==> src/rtl/flick_pkg.sv <==
// Shared state encoding, default parameters and counter sizing for flick_scheduler.
package flick_pkg;

   typedef enum logic [2:0] {
      IDLE     = 3'd0,
      PULSE    = 3'd1,
      WAIT_ACT = 3'd2,
      RUN      = 3'd3,
      GAP      = 3'd4
   } state_e;

   localparam int unsigned DEF_NUM_REQ   = 4;
   localparam int unsigned DEF_LED_W     = 16;
   localparam int unsigned DEF_FLICK_LEN = 2;
   localparam int unsigned DEF_GAP_LEN   = 4;
   localparam int unsigned DEF_TIMEOUT   = 8;

   // Width of one down-counter able to hold the largest of the three phase lengths.
   function automatic int unsigned cnt_width(input int unsigned a,
                                             input int unsigned b,
                                             input int unsigned c);
      int unsigned m;
      m = a;
      if (b > m) m = b;
      if (c > m) m = c;
      return $clog2(m + 1);
   endfunction

endpackage

==> src/rtl/flick_scheduler_rr_pick.sv <==
// Combinational round-robin selector: first set request searching upward from ptr_i+1.
module rr_pick
   import flick_pkg::*;
#(
   parameter int unsigned NUM_REQ = DEF_NUM_REQ,
   localparam int unsigned IW     = $clog2(NUM_REQ)
)(
   input  logic [NUM_REQ-1:0] req_i,
   input  logic [IW-1:0]      ptr_i,
   output logic [NUM_REQ-1:0] onehot_o,
   output logic [IW-1:0]      index_o,
   output logic               valid_o
);

   logic [IW-1:0] idx;

   always_comb begin
      onehot_o = '0;
      index_o  = '0;
      valid_o  = 1'b0;
      idx      = '0;
      for (int unsigned i = 1; i <= NUM_REQ; i++) begin
         idx = IW'((32'(ptr_i) + i) % NUM_REQ);
         if (!valid_o && req_i[idx]) begin
            valid_o = 1'b1;
            index_o = idx;
         end
      end
      onehot_o[index_o] = valid_o;
   end

endmodule

==> src/rtl/flick_scheduler.sv <==
// Round-robin sharing of one bound_flasher among NUM_REQ requesters with pulse, LED watch and cooldown.
// Define FLICK_KICK_EN to let the owner drive flick_out (one cycle late) while the flasher runs.
module flick_scheduler
   import flick_pkg::*;
#(
   parameter int unsigned NUM_REQ   = DEF_NUM_REQ,
   parameter int unsigned LED_W     = DEF_LED_W,
   parameter int unsigned FLICK_LEN = DEF_FLICK_LEN,
   parameter int unsigned GAP_LEN   = DEF_GAP_LEN,
   parameter int unsigned TIMEOUT   = DEF_TIMEOUT
)(
   input  logic                       clk,
   input  logic                       rst,
   input  logic [NUM_REQ-1:0]         req,
   input  logic [LED_W-1:0]           led_in,
   output logic                       flick_out,
   output logic [NUM_REQ-1:0]         gnt,
   output logic [$clog2(NUM_REQ)-1:0] owner,
   output logic                       busy,
   output logic                       err
);

   localparam int unsigned IW = $clog2(NUM_REQ);
   localparam int unsigned CW = cnt_width(FLICK_LEN, GAP_LEN, TIMEOUT);

   // Counters hold "cycles remaining minus one" so the phase ends when they read zero.
   localparam logic [CW-1:0] FLICK_RELOAD   = CW'(FLICK_LEN - 1);
   localparam logic [CW-1:0] GAP_RELOAD     = CW'(GAP_LEN - 1);
   localparam logic [CW-1:0] TIMEOUT_RELOAD = CW'(TIMEOUT - 1);

   state_e        state_q;
   logic [CW-1:0] cnt_q;
   logic [IW-1:0] ptr_q;

   logic [NUM_REQ-1:0] pick_onehot;
   logic [IW-1:0]      pick_idx;
   logic               pick_valid;

   rr_pick #(.NUM_REQ(NUM_REQ)) u_rr_pick (
      .req_i    (req),
      .ptr_i    (ptr_q),
      .onehot_o (pick_onehot),
      .index_o  (pick_idx),
      .valid_o  (pick_valid)
   );

   always_ff @(posedge clk) begin
      if (rst) begin
         state_q   <= IDLE;
         cnt_q     <= '0;
         ptr_q     <= IW'(NUM_REQ - 1);
         flick_out <= 1'b0;
         gnt       <= '0;
         owner     <= '0;
         busy      <= 1'b0;
         err       <= 1'b0;
      end else begin
         gnt <= '0;
         case (state_q)
            IDLE: begin
               if (pick_valid) begin
                  gnt       <= pick_onehot;
                  owner     <= pick_idx;
                  ptr_q     <= pick_idx;
                  flick_out <= 1'b1;
                  busy      <= 1'b1;
                  cnt_q     <= FLICK_RELOAD;
                  state_q   <= PULSE;
               end
            end
            PULSE: begin
               if (cnt_q == '0) begin
                  flick_out <= 1'b0;
                  cnt_q     <= TIMEOUT_RELOAD;
                  state_q   <= WAIT_ACT;
               end else begin
                  cnt_q <= cnt_q - CW'(1);
               end
            end
            WAIT_ACT: begin
               if (led_in != '0) begin
                  cnt_q   <= '0;
                  state_q <= RUN;
               end else if (cnt_q == '0) begin
                  err     <= 1'b1;
                  cnt_q   <= GAP_RELOAD;
                  state_q <= GAP;
               end else begin
                  cnt_q <= cnt_q - CW'(1);
               end
            end
            RUN: begin
               if (led_in == '0) begin
                  flick_out <= 1'b0;
                  cnt_q     <= GAP_RELOAD;
                  state_q   <= GAP;
               end else begin
`ifdef FLICK_KICK_EN
                  flick_out <= req[owner];
`else
                  flick_out <= 1'b0;
`endif
               end
            end
            GAP: begin
               if (cnt_q == '0) begin
                  busy    <= 1'b0;
                  state_q <= IDLE;
               end else begin
                  cnt_q <= cnt_q - CW'(1);
               end
            end
            default: begin
               flick_out <= 1'b0;
               busy      <= 1'b0;
               cnt_q     <= '0;
               state_q   <= IDLE;
            end
         endcase
      end
   end

endmodule

==> config.mk <==
export PLATFORM = ihp-sg13g2
export DESIGN_NAME = flick_scheduler
export DESIGN_NICKNAME = d
export VERILOG_FILES = /design/src/rtl/flick_pkg.sv /design/src/rtl/flick_scheduler_rr_pick.sv /design/src/rtl/flick_scheduler.sv
export SDC_FILE = /design/constraint.sdc
export NUM_CORES = 1
export LEC_CHECK = 0
export ABC_AREA = 1
export BUFFER_PORTS_ARGS = -buffer_cell sg13g2_buf_4
export CORE_MARGIN = 20
export CORE_UTILIZATION = 60
export CTS_BUF_LIST = sg13g2_buf_4 sg13g2_buf_8 sg13g2_buf_16
export DETAILED_ROUTE_END_ITERATION = 6
export PLACE_DENSITY = 0.9
export RECOVER_POWER = 100
export SLEW_MARGIN = 15
export SYNTH_ARGS = -nofsm -noshare
export SYNTH_HDL_FRONTEND = slang
export SYNTH_HIERARCHICAL = 1
export SYNTH_SLANG_ARGS = --single-unit
==> constraint.sdc <==
create_clock -name clk -period 2.3 [get_ports clk]
set_input_delay 0.115 -clock clk [delete_from_list [all_inputs] [get_ports clk]]
set_output_delay 0.115 -clock clk [all_outputs]
set_load 0.02 [all_outputs]
# Word-level counts from Yosys, hierarchy flattened

Index checks and enable logic that the tools add are counted.

Eq/ne operators: 10
Multiply operators: 0
Magnitude comparators: 6
Add/sub/neg operators: 5
Shift-type cells: 0
Reduce and logical (&&, ||, !) cells: 20
Bitwise operators: 6
Divide/modulo/power cells: 0
Multiplexer cells: 36

Operator list:

| kind                                                       | number |
|---|---|
| 2-to-1 mux 4 bit                                           | 6 |
| one-hot mux 4 bit (5 select lines)                         | 1 |
| 2-to-1 mux 3 bit                                           | 6 |
| logical NOT 16 bit                                         | 1 |
| nonzero test 16 bit                                        | 1 |
| less-than comparator 2 x 3 -> 1 bit, second input constant | 5 |
| one-hot mux 3 bit (5 select lines)                         | 1 |
| AND reduction 3 bit                                        | 4 |
| 2-to-1 mux 1 bit                                           | 11 |
| != test 2 bit, second input constant                       | 5 |
| binary-select mux 1 bit (select 2 bit)                     | 4 |
| 2-to-1 mux 2 bit                                           | 4 |
| equality test 3 x 2 -> 1 bit, second input constant        | 2 |
| one-hot mux 1 bit (3 select lines)                         | 2 |
| OR reduction 3 bit                                         | 2 |
| NOT 1 bit                                                  | 5 |
| AND reduction 5 bit                                        | 1 |
| adder 2 x 1 -> 2 bit, second input constant                | 2 |
| adder 2 bit, second input constant                         | 2 |
| AND 4 bit                                                  | 1 |
| logical AND 1 bit                                          | 4 |
| logical NOT 4 bit                                          | 1 |
| subtractor 4 x 1 -> 4 bit, second input constant           | 1 |
| equality test 3 x 1 -> 1 bit, second input constant        | 1 |
| other kinds (8)                                            | 10 |

Logic and storage cells: 91
ROM bits: 0
Input port bits: 22
Memories: 0
RAM bits: 0
Flip-flop bits (word level): 18
Bits in latches: 0
Output and inout port bits: 9

# Depth between registers and ports, before layout

Gate-level depths: netlist (run 1).

Word-level depth: 18
Gate-level depth with buffers: 14
Depth with buffers taken out: 13

# By module

Netlist (run 1), hierarchy kept.

By module, submodules not included:

| module          | area an instance (µm²) | cells each | sequential area each (µm²) | times used |
|---|---|---|---|---|
| flick_scheduler | 1,836.1                | 129        | 881.8                      | 1 |
| rr_pick         | 538.9                  | 57         | 0.0                        | 1 |

# Worst setup path after synthesis (run 1)

Ideal clock, no wire load.

Path type: register to register
From: reg ptr_q[0]
To: reg state_q[0]
Stages on the path, launching flop included: 14
Required time: 2.182 ns
Setup slack: 1.197 ns
Library setup time: 0.118 ns
Arrival: 0.985 ns
Period minus slack after synthesis: 1.103 ns
Buffers on the path: 1
Cells stage by stage: dfrbpq_1 buf_16 inv_8 nand2_2 nand2_2 nor2_2 nand3_1 inv_1 nand2_1 nand2_2 inv_4 nand2_2 nand2_1 nor2b_1

Word-level cells in the longest chain between the ends: 15
Elaborated cells on any way between the ends: 24
Those cells by class: add/sub (4); eq/ne (1); mux (12); reduce/logical (7)

RTL lines:

| what                                     | line                          | text |
|---|---|---|
| from (decl)                              | flick_scheduler.sv:33         | `logic [IW-1:0] ptr_q;` |
| from (signal assigned)                   | flick_scheduler.sv:51         | `ptr_q <= IW'(NUM_REQ - 1);` |
| from (signal assigned)                   | flick_scheduler.sv:64         | `ptr_q <= pick_idx;` |
| adder 2 x 1 -> 2 bit                     | flick_scheduler_rr_pick.sv:23 | `idx = IW'((32'(ptr_i) + i) % NUM_REQ);` |
| binary-select mux 1 bit (select 2 bit)   | flick_scheduler_rr_pick.sv:24 | `if (!valid_o && req_i[idx]) begin` |
| 2-to-1 mux 1 bit (implied by the code)   | flick_scheduler_rr_pick.sv:24 |  |
| 2-to-1 mux 1 bit                         | flick_scheduler_rr_pick.sv:24 |  |
| logical NOT 1 bit                        | flick_scheduler_rr_pick.sv:24 |  |
| logical AND 1 bit                        | flick_scheduler_rr_pick.sv:24 |  |
| 2-to-1 mux 1 bit                         | flick_scheduler_rr_pick.sv:24 |  |
| logical NOT 1 bit                        | flick_scheduler_rr_pick.sv:24 |  |
| logical AND 1 bit                        | flick_scheduler_rr_pick.sv:24 |  |
| 2-to-1 mux 1 bit                         | flick_scheduler_rr_pick.sv:24 |  |
| logical NOT 1 bit                        | flick_scheduler_rr_pick.sv:24 |  |
| logical AND 1 bit                        | flick_scheduler_rr_pick.sv:24 |  |
| 2-to-1 mux 1 bit (*)                     | flick_scheduler_rr_pick.sv:24 |  |
| via pick_valid                           | flick_scheduler.sv:37         | `logic pick_valid;` |
| != test 2 bit (no source line) (*)       | -                             |  |
| AND reduction 5 bit (no source line) (*) | -                             |  |
| to (signal assigned)                     | flick_scheduler.sv:49         | `state_q <= IDLE;` |
| to (signal assigned)                     | flick_scheduler.sv:68         | `state_q <= PULSE;` |
| to (signal assigned)                     | flick_scheduler.sv:75         | `state_q <= WAIT_ACT;` |
| to (decl)                                | flick_scheduler.sv:31         | `state_e state_q;` |

The timed path passes the listed nets; every way through them passes the cells marked *. The select of a mux whose other input is x is not followed.
A chain may end at the register's enable or synchronous reset.

# Worst setup path after layout (run 1)

From: reg ptr_q[0]
To: reg state_q[1]

The elaborated chain is that of the path after synthesis.

==> summary.txt, run 1 <==
Timing
  • Fmax: 609 MHz
  • Worst Max-Slew Pin Slew: 265 ps
  • Max_slew headroom: 89.4%
  • Minimum clock period: 1640 ps
  • Clk_skew: 0.965 ps
  • Setup_tns: 0 ps
  • Slew Limit Fails: 0
  • Max-fanout violation count: 0
  • Final setup vio count: 0
  • Final Cycle Share: 71.4%
  • Final Hold Vio Count: 0
  • Hold WS: 83.6 ps
  • RSZ-0062 raised after global routing: no

Route
  • Initial DRC Count: 66
  • Drc violations: 0
  • First drt pass iteration count: 4
  • ANT nets after route: 0
  • Wire per inst: 18.6 um
  • Total routed wirelength: 4480 um
  • Vias per cell: 5.25
  • Vias: 1265

Power and ir drop
  • Leak: 58.8 nW
  • Net Sw Frac: 37.2%
  • NetSw: 546 uW
  • Register share of total power: 42.5%
  • Pint: 923 uW
  • Max VDD drop: 6.11 mV
  • Clk pwr share: 10.3%
  • Total power per unit cell area: 513 nW/um2
  • Part of the power in combinational logic: 47.2%

Setup path
  • Crit end category: flip-flop
  • FF-to-FF setup slack: 660 ps
  • Worst r2r dst: state_q[1]
  • Required time of the critical path: 2360 ps
  • Reg2Reg Depth: 13
  • Startpoint types: flip-flop
  • Worst Setup EP: state_q[1]
  • Crit path max fanout: 7
  • Worst Setup SP: ptr_q[0]
  • CP arrival: 1700 ps
  • Worst r2r src: ptr_q[0]
  • Setup CP Type: flip-flop to flip-flop

Global routing
  • Total grt overflow: 0
  • Metal4 usage: 0%
  • Metal3 Resource Use GR: 9.67%
  • Largest net degree at the start of global routing: 9
  • Top Usage Layer GRT: Metal2
  • Vias in the first global route: 1278
  • First-pass GRT wire length: 7640 um
  • Grt Metal2 use: 16.8%
  • Tot GR Track Use: 6.39%
  • Initial antenna violation count: 0

Yosys
  • Netlist cell types: 24
  • Most used DFF post-synth: dfrbpq_1
  • Synth Area per Inst: 12.8 um2
  • Synth Instances: 186
  • Synth top area cells: dfrbpq_1 37%, nand2_1 14%, nand2_2 8.7%
  • Seq/Total Area, Yosys: 37.1%
  • Area share of the largest cell type after synthesis: 37.1%
  • FF+latch count, synth: 18
  • Synthesized cell area: 2380 um2
  • Yosys warns: 4
  • Cell taking the most area after synthesis: dfrbpq_1

Clock tree
  • Hold_buf cts: 0
  • Clock slew at reported path FFs: 40 ps
  • Clk buf depth: 2
  • Post-CTS Setup Bufs: 0
  • Post-CTS Resized: 0
  • H-Tree Depth: 2
  • # clock sinks: 18
  • Worst skew pair latency: 180 ps
  • Clock root buffer: buf_4
  • CTS buffer count: 5
  • CTS tree: built

Die
  • # IOs: 31
  • Die ar.: 10600 um2
  • Std-Cell Rows: 15
  • Initial core utilization: 67.1%
  • Die height: 103 um
  • Core ar.: 3540 um2
  • Die Span X: 103 um
  • N_taps: 0

Placed design
  • Gpl congestion: 0.567
  • HPWL after DPL: 3930 um
  • Port bufs: 30

Final layout
  • Layout area overhead: 20.7%
  • Commonest cells after routing, fill and taps aside: 51 x nand2_1, 26 x buf_4
  • Nets: 263
  • Most common cell after layout, fill and taps aside: nand2_1
  • Ant diodes: 0
  • Share of cells above drive strength 1: 24.5%

Min path
  • Hold WC Path Type: primary input to flip-flop

Run status
  • Status: complete, no violations

Run
  • Max cap viols: 0
[final cells by class]
cell class	instances	area, um2
clock buffers	5	72.6
clock inverters	2	10.9
fillers	156	671
inverters	23	145
multi-input cells	143	1240
flip-flops and latches	18	882
tie cells	18	131
repair buffers	32	385
[sequential cells by signal, indices dropped and copies added (netlist names)]
register,flops
state_q,3
owner,2
err,1
busy,1
flick_out,1
cnt_q,4
gnt,4
ptr_q,2
[per-layer routing]
metal,part of all wire (%),wire (um)
Metal5,0,0
Metal4,4.6,206
Metal3,44,1990
Metal2,51,2290
[synthesized netlist by cell type (3+ instances only)]
library cell and number:
nand2_2 19, nor2_2 12, nand3_1 10, nor2_1 16, inv_2 5, inv_4 3
nor2b_1 8, nor3_1 5, nor2b_2 3, o21ai_1 6, nand2_1 46, dfrbpq_1 18
a21oi_1 11, inv_1 14
[power by group through the flow]
| stage | Combinational [mW] | Sequential (mW) | Clock [mW] |
|---|---|---|---|
| 3_5_place_dp | 0.744 | 0.634 | 0 |
| 5_1_grt | 0.783 | 0.632 | 0.169 |
| 3_3_place_gp | 0.722 | 0.628 | 0 |
| 4_1_cts | 0.748 | 0.629 | 0.156 |
| 2_1_floorplan | 0.542 | 0.649 | 0 |
| 6_report | 0.693 | 0.625 | 0.151 |
[how the worst min path moves through the flow]
stage               start  slack (ps)  cells past startpoint        end
global route          rst          70                      2   cnt_q[2]
CTS                   rst          80                      2   cnt_q[2]
detailed placement    rst         270                      2  flick_out
finish                rst          80                      2   cnt_q[2]
global placement      rst         270                      2  flick_out
floorplan             rst         170                      1  flick_out
[kinds of logic (layout without fill, tap and decap cells)]
family / Yosys count / count (layout) / synth area share (%)
AOI/OAI and AO/OA: 18 / 18 / 6.95
xor gates and xnor gates: 2 / 2 / 1.22
buffers and inverters: 24 / 62 / 8.79
DFF: 18 / 18 / 37.1
other: 1 / 18 / 0.306
and+or+nand+nor: 123 / 123 / 45.6
[through the flow]
stage,power (mW),util (%),setup slack (ps),cell area (um2),cells
floorplan,1.19,-,1200,2500,203
global placement,1.35,82.1,989,2900,234
detailed placement,1.38,82.1,863,2900,234
CTS,1.53,84.4,848,2990,241
global route,1.58,81.0,421,2870,241
finish,1.47,81.0,658,2870,241
[worst max-delay path: stages (launching register included)]
cell and delay, ps:
dfrbpq_1 230, buf_1 180, inv_1 140, nand2_1 60, nand2_1 70, nor2_1 160, nand3_1 160, inv_1 80
nand2_1 80, nand2_1 70, inv_1 100, nand3_1 60, nand2_1 70, nor2b_1 60
(Power assumes the default switching activity.)
==> run 2, diff against run 1 <==
- ABC_AREA: 1 -> 0
- CORE_UTILIZATION: 60 -> 55
- PLACE_DENSITY: 0.9 -> 0.84
- clock period: 2.3 -> 1.7 ns (I/O delays scaled with it)
==> summary.txt, run 2 <==
Yosys
  • Yosys warns: 4
  • Synth Area per Inst: 15.0 um2
  • Cell taking the most area after synthesis: dfrbpq_1
  • FF+latch count, synth: 18
  • Synth top area cells: dfrbpq_1 40%, a21oi_1 7.0%, buf_8 5.3%
  • Synth Instances: 147
  • Synthesized cell area: 2210 um2
  • Count leader, synth: dfrbpq_1
  • Seq/Total Area, Yosys: 40.0%
  • Post-synth top cells: 18 x dfrbpq_1, 17 x a21oi_1, 15 x nand2_1, 15 x nor2_1, 9 x inv_1
  • Area share of the largest cell type after synthesis: 40.0%
  • Most used DFF post-synth: dfrbpq_1
  • Netlist cell types: 28

Setup path
  • CP arrival: 1390 ps
  • Slowest CP cell: a221oi_1
  • Crit end category: flip-flop
  • Setup CP Type: flip-flop to flip-flop
  • Crit path max fanout: 8
  • Required time of the critical path: 1750 ps
  • Worst path cell trace: buf_1, nor2_1, and2_1, a221oi_1, mux2_1, a21oi_1
  • CP peak stage delay: 300 ps
  • Startpoint types: flip-flop

Die
  • # IOs: 31
  • Core ar.: 3800 um2
  • Initial core utilization: 58.0%
  • N_taps: 0
  • Die height: 103 um
  • Die ar.: 10700 um2
  • Std-Cell Rows: 16
  • Die Span X: 103 um

Route
  • Initial DRC Count: 89
  • Wire per inst: 22.8 um
  • ANT nets after route: 0
  • First drt pass iteration count: 4
  • Vias: 1251
  • Drc violations: 0
  • Total routed wirelength: 4600 um
  • Vias per cell: 6.19

Timing
  • Hold WS: 57.9 ps
  • Final Cycle Share: 78.6%
  • Max-fanout violation count: 0
  • Clk_skew: 5.49 ps
  • Worst Max-Slew Pin Slew: 330 ps
  • Final Hold Vio Count: 0
  • Max_slew headroom: 86.8%
  • Slew Limit Fails: 0
  • RSZ-0062 raised after global routing: no
  • Final setup vio count: 0
  • Minimum clock period: 1340 ps
  • Fmax: 749 MHz
  • Setup_tns: 0 ps

Placed design
  • Post-placement cell area: 2680 um2
  • Port bufs: 30
  • Gpl congestion: 0.481
  • HPWL after DPL: 3750 um

Clock tree
  • CTS tree: built
  • Worst skew pair latency: 180 ps
  • # clock sinks: 18
  • CTS buffer count: 5
  • Clock root buffer: buf_4
  • Clk buf depth: 2
  • Clock slew at reported path FFs: 40 ps
  • Hold_buf cts: 0
  • Post-CTS Resized: 0
  • H-Tree Depth: 2
  • Post-CTS Setup Bufs: 0

Power and ir drop
  • Pint: 978 uW
  • Register share of total power: 52.3%
  • Net Sw Frac: 30.3%
  • Max VDD drop: 3.06 mV
  • Clk pwr share: 14.7%
  • NetSw: 426 uW
  • Total power per unit cell area: 521 nW/um2
  • Leak: 86.0 nW
  • Part of the power in combinational logic: 33.0%

Final layout
  • Top flop regs: cnt_q: 4 flops, gnt: 4 flops, state_q: 3 flops
  • Nets: 224
  • Share of cells above drive strength 1: 16.8%
  • Most common cell after layout, fill and taps aside: buf_4
  • Layout area overhead: 22.1%
  • Fin area: 2690 um2
  • Ant diodes: 0
  • Commonest cells after routing, fill and taps aside: 26 x buf_4, 18 x dfrbpq_1, 18 x tiehi, 17 x a21oi_1, 17 x buf_1

Global routing
  • Total grt overflow: 0
  • Largest net degree at the start of global routing: 9
  • Initial antenna violation count: 0
  • Tot GR Track Use: 6.18%
  • First-pass GRT wire length: 7320 um
  • Vias in the first global route: 1197

Run
  • Max cap viols: 0

Min path
  • Hold WC Path Type: primary input to flip-flop

Run status
  • Status: complete, no violations
## run 2: through the flow
step	cells	power, mW	utilization [%]	setup slack [ps]
3_3_place_gp	195	1.19	70.4	482
5_1_grt	202	1.48	70.8	284
6_report	202	1.40	70.8	365
4_1_cts	202	1.43	72.6	374
2_1_floorplan	164	1.12	-	508
3_5_place_dp	195	1.22	70.4	395
## run 2: metal layers
layer | vias to the layer above | wire length [um] | GRT usage, % | share of wire [%]
Metal2 | 566 | 2620 | 18.2 | 57
Metal1 | 624 | - | - | -
Metal3 | 59 | 1710 | 7.94 | 37
Metal5 | - | 23 | 0 | 0.50
Metal4 | 2 | 251 | 0 | 5.5
## run 2: area by class of cell
class,instances,area [um2]
Timing Repair Buffer,38,428
Fill cell,185,1110
Multi-Input combinational cell,112,1120
Tie cell,18,131
Sequential cell,18,882
Clock inverter,2,10.9
Inverter,9,49.0
Clock buffer,5,72.6
## run 2: power by group through the flow
stage          clock network (mW)  registers [mW]  logic (mW)
3_5_place_dp                    0           0.742       0.477
3_3_place_gp                    0           0.738       0.452
6_report                    0.206           0.734       0.463
2_1_floorplan                   0           0.750       0.365
4_1_cts                     0.211           0.736       0.481
5_1_grt                     0.230           0.741       0.512
## run 2: final timing paths
kind         startpoint       end  slack (ps)  cells past startpoint
min                 rst      busy          60                      2
max reg2reg  state_q[1]  cnt_q[1]         360                      6
min reg2reg    owner[0]  owner[0]         300                      2
max          state_q[1]  cnt_q[1]         360                      6
## run 2: critical path, delay by kind of cell, from the launching register on
family	cells	cell delay, ps
buf+inv	1	150
simple gates	2	250
compound gates	2	390
mux	1	240
flops	1	190
## run 2: kinds of logic after synthesis
| group | after synthesis | share of synthesized area, % |
|---|---|---|
| and+or+nand+nor | 71 | 30.5 |
| AOI/OAI and AO/OA | 38 | 17.9 |
| DFF | 18 | 40.0 |
| buffers and inverters | 16 | 8.88 |
| muxes | 2 | 1.73 |
| xor gates and xnor gates | 1 | 0.658 |
| other | 1 | 0.329 |
==> run 3, diff against run 2 <==
- CORE_UTILIZATION: 55 -> 49
- PLACE_DENSITY: 0.84 -> 0.8
- clock period: 1.7 -> 1.1 ns (I/O delays scaled with it)
==> summary.txt, run 3 (same netlist as run 2, synthesis figures left out) <==
Clock tree
  • # clock sinks: 18
  • Post-CTS Setup Bufs: 0
  • Clk buf depth: 2
  • Clock root buffer: buf_4
  • Clock slew at reported path FFs: 40 ps
  • Hold_buf cts: 0
  • CTS buffer count: 5
  • Worst skew pair latency: 180 ps
  • H-Tree Depth: 2
  • CTS tree: built

Final layout
  • Nets: 236
  • Fillcell total: 231
  • Layout area overhead: 28.2%
  • Register area: 885 um2
  • Top flop regs: cnt_q: 4 flops, gnt: 4 flops, state_q: 3 flops
  • Multi-input combinational cell area: 1160 um2
  • Utilization after layout: 66.0%
  • Fin area: 2830 um2
  • Most common cell after layout, fill and taps aside: buf_4
  • Commonest cells after routing, fill and taps aside: 26 x buf_4, 25 x buf_1, 18 x tiehi, 17 x a21oi_1, 16 x dfrbpq_1
  • Share of cells above drive strength 1: 21.0%
  • Ant diodes: 0

Route
  • First drt pass iteration count: 4
  • Wire per inst: 21.4 um
  • ANT nets after route: 0
  • Total routed wirelength: 4580 um
  • Vias: 1261
  • Drc violations: 0
  • Vias per cell: 5.89
  • Initial DRC Count: 76

Placed design
  • Post-placement cell area: 2770 um2
  • Port bufs: 30
  • HPWL after DPL: 3820 um
  • Gpl congestion: 0.502

Timing
  • RSZ-0062 raised after global routing: no
  • Slew Limit Fails: 0
  • Worst Max-Slew Pin Slew: 202 ps
  • Setup_tns: 0 ps
  • Max-fanout violation count: 0
  • Minimum clock period: 1030 ps
  • Final Cycle Share: 93.8%
  • Fmax: 969 MHz
  • Final Hold Vio Count: 0
  • Clk_skew: 4.07 ps
  • Max_slew headroom: 91.9%
  • Final setup vio count: 0

Power and ir drop
  • Part of the power in combinational logic: 34.8%
  • Clk pwr share: 14.6%
  • Register share of total power: 50.7%
  • Leak: 105 nW
  • Design Power: 2.27 mW
  • Max VDD drop: 5.78 mV
  • Pint: 1.57 mW
  • Total power per unit cell area: 801 nW/um2
  • Net Sw Frac: 30.6%
  • NetSw: 693 uW

Die
  • Initial core utilization: 51.5%
  • Die ar.: 11500 um2
  • Die height: 107 um
  • Std-Cell Rows: 17
  • N_taps: 0
  • # IOs: 31
  • Core ar.: 4290 um2
  • Die Span X: 107 um

Run status
  • Status: complete, no violations

Run
  • Max cap viols: 0

Setup path
  • Required time of the critical path: 1160 ps
  • Cell family with most CP delay: simple AND/OR/NAND/NOR gates
  • Setup CP Type: flip-flop to flip-flop
  • Crit end category: flip-flop
  • Slowest CP cell: dfrbpq_1
  • CP Buf/Inv Count: 1
  • Crit path max fanout: 4
  • Worst path cell trace: or2_1, nor3_2, a221oi_1, buf_2, nand2b_1, nand3_1
  • Startpoint types: flip-flop
  • CP arrival: 1090 ps
  • CP peak stage delay: 210 ps

Global routing
  • Metal3 Resource Use GR: 8.30%
  • First-pass GRT wire length: 7470 um
  • Total grt overflow: 0
  • Vias in the first global route: 1205
  • Top Usage Layer GRT: Metal2
  • Largest net degree at the start of global routing: 9
  • Grt Metal2 use: 17.0%
  • Metal4 usage: 0%
  • Tot GR Track Use: 6.04%
  • Initial antenna violation count: 0

Min path
  • Hold WC Path Type: primary input to flip-flop
-- run 3: power groups by stage --
stage / registers [mW] / clock network [mW] / logic [mW]
3_3_place_gp: 1.15 / 0 / 0.751
4_1_cts: 1.14 / 0.341 / 0.793
3_5_place_dp: 1.15 / 0 / 0.790
6_report: 1.15 / 0.330 / 0.788
5_1_grt: 1.16 / 0.374 / 0.879
2_1_floorplan: 1.16 / 0 / 0.565
-- run 3: layout make-up --
type                            instances  area share, %
Multi-Input combinational cell        112           40.9
Tie cell                               18           4.62
Sequential cell                        18           31.3
Clock buffer                            5           2.57
Timing Repair Buffer                   50           18.5
Clock inverter                          2          0.385
Inverter                                9           1.80
-- run 3: per-layer routing --
| layer | vias up | wire (um) |
|---|---|---|
| Metal1 | 654 | - |
| Metal2 | 545 | 2570 |
| Metal3 | 62 | 1720 |
| Metal4 | 0 | 297 |
| Metal5 | - | 0 |
-- run 3: worst paths after layout --
check | from | end | slack, ps | depth (start not counted)
max | cnt_q[0] | cnt_q[2] | 70 | 6
min | rst | cnt_q[1] | 20 | 2
max reg2reg | cnt_q[0] | cnt_q[2] | 70 | 6
min reg2reg | busy | busy | 320 | 2
-- run 3: timing repair --
item | CTS | global route
resized for setup | 0 | 10
endpoints found under the hold margin | 0 | 0
endpoints found under the setup margin | 0 | 6
-- run 3: through the flow --
stage	hold slack (ps)	setup WS, ps	std cells
after floorplan	166	-36.0	164
after global placement	204	17.2	207
after detailed placement	215	-69.4	207
after CTS	10.0	27.2	214
after global routing	14.3	1.35	214
final	16.0	68.1	214
-- run 3: worst register-to-register path, stage by stage (launching register included) --
cell	delay, ps
dfrbpq_1	210
or2_1	130
nor3_2	60
a221oi_1	210
buf_2	150
nand2b_1	80
nand3_1	70
